--- src/rtl/uart_rx_deser.sv ---
// ---------------------------------------------------------------------------
// uart_rx_deser
//   Serial-to-parallel UART receiver, 8N1, LSB first.
//   The RXD line is synchronised through two flops. Every bit is sampled at
//   mid-period. Each received byte goes to the consumer over a valid/ack
//   handshake. Framing and overrun errors are flagged with one-cycle pulses.
//
// Ports
//   Clk            in   1  system clock, rising edge
//   Rst            in   1  synchronous reset, active high
//   RXD            in   1  asynchronous serial input, idle high
//   Data_Out       out  8  last received byte
//   Data_Valid     out  1  byte available, held until acknowledged
//   Data_Ack       in   1  consumer takes Data_Out (only while Data_Valid=1)
//   Framing_Error  out  1  1-cycle pulse: stop bit sampled low
//   Overrun        out  1  1-cycle pulse: new byte replaced an unacked one
//   Busy           out  1  receiver FSM not idle
// ---------------------------------------------------------------------------
module uart_rx_deser #(
  parameter int FREQ_CLK = 100000000,
  parameter int TX_SPEED = 115200
) (
  input  logic       Clk,
  input  logic       Rst,
  input  logic       RXD,
  output logic [7:0] Data_Out,
  output logic       Data_Valid,
  input  logic       Data_Ack,
  output logic       Framing_Error,
  output logic       Overrun,
  output logic       Busy
);

  localparam int BIT_CYCLES = FREQ_CLK / TX_SPEED;
  localparam int HALF       = BIT_CYCLES / 2;
  localparam int CNT_W      = (BIT_CYCLES > 1) ? $clog2(BIT_CYCLES) : 1;

  localparam logic [CNT_W-1:0] CNT_LAST = CNT_W'(BIT_CYCLES - 1);
  localparam logic [CNT_W-1:0] CNT_HALF = CNT_W'(HALF - 1);
  localparam logic [CNT_W-1:0] CNT_ONE  = CNT_W'(1);

  localparam logic [2:0] S_IDLE  = 3'd0;
  localparam logic [2:0] S_START = 3'd1;
  localparam logic [2:0] S_DATA  = 3'd2;
  localparam logic [2:0] S_STOP  = 3'd3;
  localparam logic [2:0] S_BREAK = 3'd4;

  // Two-flop synchroniser. Both flops reset to the idle level so that reset
  // cannot look like a start edge.
  logic             sync1_q, sync1_d;
  logic             rx_s_q,  rx_s_d;

  logic [2:0]       state_q,    state_d;
  logic [CNT_W-1:0] bit_cnt_q,  bit_cnt_d;
  logic [2:0]       idx_q,      idx_d;
  logic [7:0]       shreg_q,    shreg_d;
  logic [7:0]       data_out_q, data_out_d;
  logic             valid_q,    valid_d;
  logic             fe_q,       fe_d;
  logic             ovr_q,      ovr_d;

  always_comb begin
    sync1_d    = RXD;
    rx_s_d     = sync1_q;

    state_d    = state_q;
    bit_cnt_d  = bit_cnt_q;
    idx_d      = idx_q;
    shreg_d    = shreg_q;
    data_out_d = data_out_q;
    fe_d       = 1'b0;
    ovr_d      = 1'b0;

    // The handshake completes on the edge where valid and ack are both high.
    // A stop-bit load in the same cycle overrides this below.
    valid_d    = valid_q && !Data_Ack;

    case (state_q)
      S_IDLE: begin
        bit_cnt_d = '0;
        if (!rx_s_q) state_d = S_START;
      end

      // Re-check the line half a bit after the falling edge. A pulse shorter
      // than that is treated as noise.
      S_START: begin
        if (bit_cnt_q == CNT_HALF) begin
          bit_cnt_d = '0;
          if (!rx_s_q) begin
            state_d = S_DATA;
            idx_d   = 3'd0;
          end else begin
            state_d = S_IDLE;
          end
        end else begin
          bit_cnt_d = bit_cnt_q + CNT_ONE;
        end
      end

      // The counter is already aligned to mid-bit, so each full bit period
      // from here on lands in the centre of the next bit.
      S_DATA: begin
        if (bit_cnt_q == CNT_LAST) begin
          bit_cnt_d       = '0;
          shreg_d[idx_q]  = rx_s_q;
          if (idx_q == 3'd7) state_d = S_STOP;
          else               idx_d   = idx_q + 3'd1;
        end else begin
          bit_cnt_d = bit_cnt_q + CNT_ONE;
        end
      end

      // Returning to IDLE at mid stop bit leaves half a bit to catch the next
      // start edge from a sender that leaves no gap between frames.
      S_STOP: begin
        if (bit_cnt_q == CNT_LAST) begin
          bit_cnt_d = '0;
          if (rx_s_q) begin
            data_out_d = shreg_q;
            valid_d    = 1'b1;
            ovr_d      = valid_q && !Data_Ack;
            state_d    = S_IDLE;
          end else begin
            fe_d    = 1'b1;
            state_d = S_BREAK;
          end
        end else begin
          bit_cnt_d = bit_cnt_q + CNT_ONE;
        end
      end

      // A line held low after a bad stop bit must not be taken as a new start.
      S_BREAK: begin
        bit_cnt_d = '0;
        if (rx_s_q) state_d = S_IDLE;
      end

      default: begin
        state_d   = S_IDLE;
        bit_cnt_d = '0;
      end
    endcase
  end

  always_ff @(posedge Clk) begin
    if (Rst) begin
      sync1_q    <= 1'b1;
      rx_s_q     <= 1'b1;
      state_q    <= S_IDLE;
      bit_cnt_q  <= '0;
      idx_q      <= 3'd0;
      shreg_q    <= 8'd0;
      data_out_q <= 8'd0;
      valid_q    <= 1'b0;
      fe_q       <= 1'b0;
      ovr_q      <= 1'b0;
    end else begin
      sync1_q    <= sync1_d;
      rx_s_q     <= rx_s_d;
      state_q    <= state_d;
      bit_cnt_q  <= bit_cnt_d;
      idx_q      <= idx_d;
      shreg_q    <= shreg_d;
      data_out_q <= data_out_d;
      valid_q    <= valid_d;
      fe_q       <= fe_d;
      ovr_q      <= ovr_d;
    end
  end

  assign Data_Out      = data_out_q;
  assign Data_Valid    = valid_q;
  assign Framing_Error = fe_q;
  assign Overrun       = ovr_q;
  assign Busy          = (state_q != S_IDLE);

endmodule

--- config.mk ---
export PLATFORM = ihp-sg13g2
export DESIGN_NAME = uart_rx_deser
export DESIGN_NICKNAME = d
export VERILOG_FILES = /design/src/rtl/uart_rx_deser.sv
export SDC_FILE = /design/constraint.sdc
export NUM_CORES = 1
export LEC_CHECK = 0
export BUFFER_PORTS_ARGS = -buffer_cell sg13g2_buf_2
export CAP_MARGIN = 20
export CORE_MARGIN = 22
export CORE_UTILIZATION = 57
export DETAILED_ROUTE_END_ITERATION = 8
export PLACE_DENSITY = 0.8
export REMOVE_ABC_BUFFERS = 1
export SYNTH_ARGS = -nofsm -noshare
export SYNTH_HDL_FRONTEND = slang
export SYNTH_SLANG_ARGS = --single-unit
--- constraint.sdc ---
create_clock -name Clk -period 2.9 [get_ports Clk]
set_input_delay 0.725 -clock Clk [delete_from_list [all_inputs] [get_ports Clk]]
set_output_delay 0.725 -clock Clk [all_outputs]
set_load 0.01 [all_outputs]
==> metrics.csv, run 1 <==
metric,value,unit
io_buffers,15,
relSlewSlack,86.7,%
antenna_found_initial,0,
num_antenna_cells,0,
grt_pass1_wl,7370,µm
via_count,1276,
yosys_warnings,1,
clk_pin_slew_worst_paths,0.04,ns
crit_fanout,8,
drt_wl_total,4570,µm
ir_drop,2550,µV
layout_common_cells,"37 x dfrbpq_1, 37 x tiehi, 19 x nor2b_1",
final_area,3850,µm²
dr.pass1.iters,4,
clockBufferDepth,2,
finalMaxSlewViolations,0,
ys_top_cells_by_area,"dfrbpq_1 54%, mux2_1 9.8%, nor2b_1 5.2%",
rsz0062_at_grt,no,
hold_viol_final,0,
postCtsHoldBufs,0,
r2r_start,bit_cnt_q[0]$_SDFF_PP0_,
syn_to_final_growth,15.2,%
drv_fanout,0,
worstMarginPinSlew,0.334,ns
maxCapViolCount,0,
hp-start,rx_s_d$_SDFF_PP1_,
grt_max_degree,9,
syn_area_per_cell,18.5,µm²
period_share,58.4,%
die_h,121,µm
hpwlAfterDp,3600,µm
finalSetupViolCount,0,
cp.required,2.99,ns
outcome,"finished, final reports clean",
crit_path_start_kind,flop,
crit_arrival,1.78,ns
r2r_setup_slack,1.21,ns
ys_seq_area_share,54.2,%
grt_pass1_vias,1278,
hold-path-cell-count,1,
cts_buffers,9,
layout.nets,247,
dr_wl_metal3,1970,µm
post_dp_cell_area,3710,µm²
drtIter0Drc,54,
avgRoutedWirePerCell,18.7,µm
drc,0,
netlist_area,3340,µm²
cts_tree,built,
ctsResizeCount,0,
fmax,0.591,GHz
num_rows,20,
cts-root-buf,buf_4,
start_util,58.0,%
wl_metal2,2550,µm
power_per_cell_area,268,nW/µm²
hp-class,flop to flop,
synth_top_area_cell,dfrbpq_1,
insertion_delay,0.22,ns
nWellTaps,0,
ys_seq_elements,37,
ant_nets,0,
coreArea,5770,µm²
yosysTopAreaCellShare,54.2,%
post-cts-setup-buffer-count,0,
die_x,121,µm
endpoint,Data_Out[7]$_SDFFE_PP0P_,
ys_types,30,
endpoint_kind,flop,
drive_above_1_share,11.1,%
dieArea,14500,µm²
cts.htree.levels,3,
startpoint,bit_cnt_q[0]$_SDFF_PP0_,
wl_metal4,52,µm
p_leak,0.135,µW
reg2regPathDepth,6,
clock_skew,0.00623,ns
overflow,0,
finalWeightedCongestion,0.481,
clock-sinks,37,
worstSetupPathType,flop to flop,
boundaryPins,16,
post_drt_via_cell_ratio,5.23,
synthCells,181,
r2r-end,Data_Out[7]$_SDFFE_PP0P_,
fin_crit,1.69,ns
grt_usage,4.72,%
fin_setup_tns,0,ns
## cell usage after synthesis
cell type	n
nor2b_1	19
nand3_1	10
inv_1	5
nand2b_1	6
and3_1	2
buf_4	1
xnor2_1	7
nand2_1	13
a21oi_1	5
mux2_1	18
nor4_2	1
nand3b_1	2
buf_2	2
nor3_1	10
buf_1	2
xor2_1	3
nor2_1	15
dlygate4sd2_1	1
a221oi_1	1
buf_8	1
or2_1	4
nor4_1	2
or2_2	1
and2_1	4
a22oi_1	2
o21ai_1	1
dfrbpq_1	37
and4_2	1
tiehi	1
nand4_1	4
## registers in the layout, indices dropped and copies added (netlist names)
| name | count |
|---|---|
| rx_s_q | 1 |
| state_q | 3 |
| Data_Valid | 1 |
| bit_cnt_q | 10 |
| Overrun | 1 |
| idx_q | 3 |
| rx_s_d | 1 |
| shreg_q | 8 |
| Data_Out | 8 |
| Framing_Error | 1 |
## report_power, final
part / internal, µW / total, µW / switching, µW
Combinational: 32.3 / 89.0 / 56.7
Clock: 117 / 228 / 111
Sequential: 705 / 716 / 11.1
Total: 854 / 1030 / 179
## layout make-up
class / count / area [µm²]
repair buffers: 22 / 187
tie cells: 37 / 269
inverters: 5 / 27.2
clock inverters: 3 / 16.3
flip-flops and latches: 37 / 1810
multi-input cells: 131 / 1410
fillers: 295 / 1920
clock buffers: 9 / 131
## how the worst min path moves through the flow
stage	endpoint	slack [ns]
global placement	rx_s_q$_SDFF_PP1_	0.27
floorplan	rx_s_q$_SDFF_PP1_	0.27
finish	rx_s_q$_SDFF_PP1_	0.29
detailed placement	rx_s_q$_SDFF_PP1_	0.28
CTS	rx_s_q$_SDFF_PP1_	0.29
global route	rx_s_q$_SDFF_PP1_	0.30
## critical path: stages, from the launching register on
cell and delay (ns):
dfrbpq_1 0.24, nand3b_1 0.16, nor4_2 0.34, nand4_1 0.32, buf_1 0.23, mux2_1 0.17, nor2b_1 0.10
## stage by stage
step / hold WS [ns] / worst slack, ns / power [µW] / std cells / util [%]
after global placement: 0.272 / 1.35 / 810 / 232 / 64.2
after detailed placement: 0.277 / 1.23 / 812 / 232 / 64.2
final: 0.290 / 1.21 / 1030 / 244 / 66.8
after CTS: 0.293 / 1.20 / 1040 / 244 / 66.8
after global routing: 0.303 / 1.09 / 1070 / 244 / 66.8
after floorplan: 0.266 / 1.35 / 784 / 210 / -
## cell families after synthesis
group	after synthesis	synth area share, %
compound gates	9	2.71
xor+xnor	10	4.34
buf+inv	12	3.36
flops	37	54.2
mux	18	9.77
other cells	1	0.217
simple gates	94	25.4
## metal layers
metal / part of all wire [%] / track usage, %
Metal2: 56 / 12.7
Metal4: 1.1 / 0
Metal3: 43 / 6.91
Metal5: 0 / 0
Note: power is estimated with default switching activity, not from simulation.
==> run 2: changes to the inputs <==
- ABC_AREA: not set -> 1
- clock period: 2.9 -> 1.65 ns (I/O delays scaled with it)
==> run 2 against run 1 <==
Net effect:
- total power up 98%
- via count up 17%
- hold slack worse by 0.018 ns
- cell count up 21%
- flip-flop and latch count unchanged
- clock power up 76%
- sequential share of layout area down 1.3 points
- largest power group unchanged
- first-iteration DRC count down 15%
- critical path type unchanged
==> metrics.csv, run 2 <==
metric,value,unit,change
drv_fanout,0,,unchanged
post_dp_cell_area,3820,µm²,was 3710 µm²
critPathTopFamily,simple AND/OR/NAND/NOR gates,,unchanged
cts-root-buf,buf_4,,unchanged
crit_arrival,1.43,ns,was 1.78 ns
final_core_util,67.9,%,was 66.8%
drtIter0Drc,46,,was 54
num_rows,20,,unchanged
netlist_area,3420,µm²,was 3340 µm²
num-fill-cells,306,,was 295
startpoint,state_q[2]$_SDFFE_PP0P_,,was bit_cnt_q[0]$_SDFF_PP0_
num_antenna_cells,0,,unchanged
largest_reg_flops,10,,unchanged
wl_metal4,73,µm,was 52 µm
post-cts-setup-buffer-count,0,,unchanged
outcome,"finished, final reports clean",,unchanged
synthSimpleGateAreaFrac,28.6,%,was 25.4%
io_buffers,15,,unchanged
multi_input_area,1380,µm²,was 1410 µm²
r2r_setup_slack,0.31,ns,was 1.21 ns
r2r_start,state_q[2]$_SDFFE_PP0P_,,was bit_cnt_q[0]$_SDFF_PP0_
worstSetupPathType,flop to flop,,unchanged
crit_path_top_delay_cell,nor3_1,,was nor4_2
fin_crit,1.34,ns,was 1.69 ns
crit_buf_inv,2,,was 1
period_share,81.4,%,was 58.4%
yosys_warnings,1,,unchanged
critical-path-max-stage-delay,0.29,ns,was 0.34 ns
cp.depth,6,,unchanged
ant_nets,0,,unchanged
synth.most_common_cell,nand2_1,,was dfrbpq_1
antenna_found_initial,0,,unchanged
ys_top_cells_by_area,"dfrbpq_1 53%, nand2_1 9.8%, a21oi_1 5.3%",,"was dfrbpq_1 54%, mux2_1 9.8%, nor2b_1 5.2%"
path_cells,"nor3_1, inv_1, nor3_2, buf_1, nand3_1, a21oi_1",,"was nand3b_1, nor4_2, nand4_1, buf_1, mux2_1, nor2b_1"
layout_common_cells,"46 x nand2_1, 37 x dfrbpq_1, 37 x tiehi",,"was 37 x dfrbpq_1, 37 x tiehi, 19 x nor2b_1"
ys_seq_area_share,53.0,%,was 54.2%
crit_fanout,8,,unchanged
cts_tree,built,,unchanged
coreArea,5840,µm²,was 5770 µm²
start_util,58.5,%,was 58.0%
ir_drop,5240,µV,was 2550 µV
post_drt_via_cell_ratio,5.04,,was 5.23
synthCells,229,,was 181
finalSetupViolCount,0,,unchanged
grt_pass1_vias,1667,,"was 1,278"
syn_area_per_cell,14.9,µm²,was 18.5 µm²
clock-sinks,37,,unchanged
hold_ws,0.272,ns,was 0.290 ns
hp-class,flop to flop,,unchanged
syn_to_final_growth,16.0,%,was 15.2%
synth_commonest_cells,"46 x nand2_1, 37 x dfrbpq_1, 30 x inv_1, 25 x nor2_1, 20 x a21oi_1",,"was 37 x dfrbpq_1, 19 x nor2b_1, 18 x mux2_1, 15 x nor2_1, 13 x nand2_1"
largest_register,bit_cnt_q,,unchanged
r2r-end,shreg_q[2]$_SDFFE_PP0P_,,was Data_Out[7]$_SDFFE_PP0P_
ctsResizeCount,0,,unchanged
layout_commonest_cell,nand2_1,,
die_x,121,µm,about the same
yosysTopAreaCellShare,53.0,%,was 54.2%
fin_ws,0.307,ns,was 1.21 ns
grt_usage,5.59,%,was 4.72%
ff_latch_area,1810,µm²,unchanged
drive_above_1_share,11.5,%,was 11.1%
insertion_delay,0.22,ns,about the same
grt_pass1_wl,9120,µm,was 7370 µm
synth_top_area_cell,dfrbpq_1,,unchanged
avgRoutedWirePerCell,17.3,µm,was 18.7 µm
die_h,121,µm,about the same
hold_viol_final,0,,unchanged
finalWeightedCongestion,0.472,,was 0.481
finalMaxSlewViolations,0,,unchanged
synth_compound_area_share,9.66,%,was 2.71%
ys_seq_elements,37,,unchanged
wl_metal2,2750,µm,was 2550 µm
fin_setup_tns,0,ns,unchanged
synthXorXnorAreaFrac,2.12,%,was 4.34%
endpoint,shreg_q[2]$_SDFFE_PP0P_,,was Data_Out[7]$_SDFFE_PP0P_
cts.htree.levels,3,,unchanged
drt_wl_total,5100,µm,was 4570 µm
layout.nets,298,,was 247
cts_buffers,9,,unchanged
synth_comb_area_leader,simple AND/OR/NAND/NOR gates,,unchanged
drc,0,,unchanged
overflow,0,,unchanged
final_area,3970,µm²,was 3850 µm²
place_ws,0.338,ns,was 1.23 ns
grt_max_degree,9,,unchanged
power_per_cell_area,515,nW/µm²,was 268 nW/µm²
dieArea,14700,µm²,"was 14,500 µm²"
cp.required,1.74,ns,was 2.99 ns
via_count,1487,,"was 1,276"
crit_path_start_kind,flop,,unchanged
reg2regPathDepth,6,,unchanged
dr.pass1.iters,4,,unchanged
boundaryPins,16,,unchanged
clk_pin_slew_worst_paths,0.04,ns,about the same
fmax,0.744,GHz,was 0.591 GHz
maxCapViolCount,0,,unchanged
dr_wl_metal3,2230,µm,was 1970 µm
clock_skew,0.00391,ns,was 0.00623 ns
synth_mux_area_share,0,%,was 9.77%
synth-main-ff-cell,dfrbpq_1,,unchanged
ys_types,26,,was 30
p_leak,0.129,µW,was 0.135 µW
relSlewSlack,88.5,%,was 86.7%
nWellTaps,0,,unchanged
worstMarginPinSlew,0.287,ns,was 0.334 ns
rsz0062_at_grt,no,,unchanged
hpwlAfterDp,3920,µm,was 3600 µm
clockBufferDepth,2,,unchanged
endpoint_kind,flop,,unchanged
postCtsHoldBufs,0,,unchanged
## run 2: changes by cell type after synthesis, sizes merged, moves of 4 or more
cell	before	now
a21oi	5	21
inv	5	31
mux2	18	0
nand2	13	48
nand3	10	14
nor2	15	26
nor2b	19	5
nor3	10	15
o21ai	1	12
or2	5	0
## run 2: cell type report
cell class,count,share of cell area (%)
clock buffers,9,3.29
clock inverters,3,0.412
inverters,31,4.30
multi-input cells,156,34.8
flip-flops and latches,37,45.7
tie cells,37,6.77
repair buffers,22,4.71
## run 2: logic make-up (layout without fill, tap and decap cells)
logic type / Yosys count / in the layout
and+or+nand+nor: 116 / 116
DFF: 37 / 37
AOI/OAI and AO/OA: 35 / 35
buffers and inverters: 35 / 65
xor gates and xnor gates: 5 / 5
other: 1 / 37
## run 2: worst min-delay path by stage
stage,cells past startpoint,from,slack (ns),end
finish,1,rx_s_d$_SDFF_PP1_,0.27,rx_s_q$_SDFF_PP1_
global route,1,rx_s_d$_SDFF_PP1_,0.30,rx_s_q$_SDFF_PP1_
CTS,1,rx_s_d$_SDFF_PP1_,0.28,rx_s_q$_SDFF_PP1_
detailed placement,1,rx_s_d$_SDFF_PP1_,0.27,rx_s_q$_SDFF_PP1_
global placement,1,rx_s_d$_SDFF_PP1_,0.25,rx_s_q$_SDFF_PP1_
floorplan,1,rx_s_d$_SDFF_PP1_,0.25,rx_s_q$_SDFF_PP1_
## run 2: layer usage
layer   GRT usage, %  up-vias  part of all wire [%]
Metal4             0        3                   1.4
Metal1             -      860                     -
Metal2          14.3      609                    54
Metal5             0        -                  0.69
Metal3          8.77       15                    44
## run 2: through the flow
| step | std cells | total power, µW |
|---|---|---|
| finish | 295 | 2040 |
| global route | 295 | 2140 |
| global placement | 283 | 1640 |
| CTS | 295 | 2050 |
| detailed placement | 283 | 1640 |
| floorplan | 261 | 1560 |
## run 2: power breakdown
part,internal [µW],switching (µW)
sequential,1270,32.3
clock,205,197
combinational,126,215
total,1600,444
==> run 3: changes to the inputs <==
- clock period: 1.65 -> 1.3 ns (I/O delays scaled with it)
==> run 3 against run 2 <==
Net effect:
- sequential power increased by 27%
- cell count is 2.0% higher
- hold slack lost 0.0079 ns
- via count is 2.5% higher
==> metrics.csv, run 3 (synthesis results as in run 2) <==
metric,value,unit,change
outcome,"finished, final reports clean",,unchanged
boundaryPins,16,,unchanged
hp-class,primary input to flop,,was flop to flop
rsz0062_at_grt,no,,unchanged
post_drt_via_cell_ratio,5.06,,was 5.04
endpoint_kind,flop,,unchanged
io_buffers,15,,unchanged
finalSetupViolCount,0,,unchanged
hpwlAfterDp,4030,µm,was 3920 µm
path_cells,"nand2_2, nor3_2, nand2_2, nor3_2, buf_4, o21ai_1, a21oi_1",,"was nor3_1, inv_1, nor3_2, buf_1, nand3_1, a21oi_1"
clk_pin_slew_worst_paths,0.04,ns,about the same
crit_arrival,1.28,ns,was 1.43 ns
grt_usage,5.22,%,was 5.59%
p_leak,0.125,µW,was 0.129 µW
drc,0,,unchanged
antenna_found_initial,0,,unchanged
reg2regPathDepth,7,,was 6
cts_tree,built,,unchanged
endpoint,Data_Out[1]$_SDFFE_PP0P_,,was shreg_q[2]$_SDFFE_PP0P_
power_per_cell_area,642,nW/µm²,was 515 nW/µm²
crit_path_start_kind,flop,,unchanged
insertion_delay,0.22,ns,about the same
relSlewSlack,91.0,%,was 88.5%
r2r_setup_slack,0.11,ns,was 0.31 ns
finalMaxSlewViolations,0,,unchanged
dr_wl_metal3,2350,µm,was 2230 µm
drtIter0Drc,44,,was 46
clock_skew,0.00289,ns,was 0.00391 ns
finalWeightedCongestion,0.471,,was 0.472
period_share,91.4,%,was 81.4%
fin_setup_tns,0,ns,unchanged
avgRoutedWirePerCell,17.2,µm,was 17.3 µm
via_count,1524,,"was 1,487"
hold-path-cell-count,2,,was 1
syn_to_final_growth,18.1,%,was 16.0%
top_layer_used,Metal4,,was Metal5
layout_commonest_cell,nand2_1,,unchanged
nWellTaps,0,,unchanged
crit_path_top_delay_cell,dfrbpq_1,,was nor3_1
ir_drop,7330,µV,was 5240 µV
r2r_start,bit_cnt_q[0]$_SDFF_PP0_,,was state_q[2]$_SDFFE_PP0P_
fmax,0.841,GHz,was 0.744 GHz
wl_metal4,115,µm,was 73 µm
worstSetupPathType,flop to flop,,unchanged
drv_fanout,0,,unchanged
cp.depth,7,,was 6
r2r-end,Data_Out[1]$_SDFFE_PP0P_,,was shreg_q[2]$_SDFFE_PP0P_
layout_common_cells,"46 x nand2_1, 37 x dfrbpq_1, 37 x tiehi",,unchanged
num_rows,20,,unchanged
wl_metal2,2720,µm,was 2750 µm
postCtsHoldBufs,0,,unchanged
coreArea,5840,µm²,unchanged
largest_reg_flops,10,,unchanged
start_util,58.5,%,unchanged
drive_above_1_share,12.6,%,was 11.5%
grt_pass1_vias,1565,,"was 1,667"
dieArea,14700,µm²,unchanged
maxCapViolCount,0,,unchanged
drt_wl_total,5180,µm,was 5100 µm
die_h,121,µm,unchanged
die_x,121,µm,unchanged
cts_buffers,9,,unchanged
grt_pass1_wl,8370,µm,was 9120 µm
num_antenna_cells,0,,unchanged
largest_register,bit_cnt_q,,unchanged
dr.pass1.iters,4,,unchanged
critPathTopFamily,simple AND/OR/NAND/NOR gates,,unchanged
fin_crit,1.19,ns,was 1.34 ns
crit_fanout,8,,unchanged
final_core_util,69.1,%,was 67.9%
cts.htree.levels,3,,unchanged
clock-sinks,37,,unchanged
crit_buf_inv,1,,was 2
ant_nets,0,,unchanged
critical-path-max-stage-delay,0.22,ns,was 0.29 ns
grt_max_degree,9,,unchanged
cp.required,1.39,ns,was 1.74 ns
hold_viol_final,0,,unchanged
cts-root-buf,buf_4,,unchanged
worstMarginPinSlew,0.226,ns,was 0.287 ns
layout.nets,304,,was 298
startpoint,bit_cnt_q[0]$_SDFF_PP0_,,was state_q[2]$_SDFFE_PP0P_
overflow,0,,unchanged
clockBufferDepth,2,,unchanged
run 3: changes by cell type in the layout (fill, tap and decap cells not counted):
cell,before,now
buf_1,7,9
buf_2,15,17
buf_4,9,10
buf_8,0,1
run 3: what timing repair did:
action	in CTS	in global routing
endpoints found under the hold margin	0	0
gates resized for setup	0	4
setup buffers	0	3
endpoints found under the setup margin	0	18
run 3: worst min path at each step:
stage / endpoint / slack [ns] / startpoint
2_1_floorplan: rx_s_q$_SDFF_PP1_ / 0.25 / rx_s_d$_SDFF_PP1_
3_3_place_gp: rx_s_q$_SDFF_PP1_ / 0.26 / rx_s_d$_SDFF_PP1_
3_5_place_dp: rx_s_q$_SDFF_PP1_ / 0.26 / rx_s_d$_SDFF_PP1_
4_1_cts: rx_s_d$_SDFF_PP1_ / 0.26 / RXD
5_1_grt: rx_s_d$_SDFF_PP1_ / 0.24 / RXD
6_report: rx_s_d$_SDFF_PP1_ / 0.26 / RXD
run 3: power by group:
group          switching (µW)  internal [µW]  total [µW]
logic                     273            162         435
clock network             252            260         512
registers                37.8           1610        1650
run 3: final cells by class:
cell class / instances / area [µm²]
clock buffer: 9 / 131
clock inverter: 3 / 16.3
fill: 311 / 1810
inverter: 31 / 171
multi-input combinational: 156 / 1380
sequential: 37 / 1810
tie: 37 / 269
timing repair buffer: 28 / 258
run 3: layer usage:
metal   up-vias  GRT usage, %
Metal5        -             0
Metal3       19          8.45
Metal2      636          13.0
Metal4        0             0
Metal1      869             -
run 3: stage by stage:
| step | setup slack [ns] | area [µm²] | hold slack, ns | std cells | power (µW) |
|---|---|---|---|---|---|
| 2_1_floorplan | 0.106 | 3630 | 0.253 | 261 | 1990 |
| 3_3_place_gp | 0.108 | 3840 | 0.255 | 286 | 2090 |
| 3_5_place_dp | 0.0614 | 3840 | 0.260 | 286 | 2090 |
| 4_1_cts | 0.0427 | 3990 | 0.259 | 298 | 2600 |
| 5_1_grt | 0.00118 | 4040 | 0.238 | 301 | 2700 |
| 6_report | 0.111 | 4040 | 0.264 | 301 | 2590 |
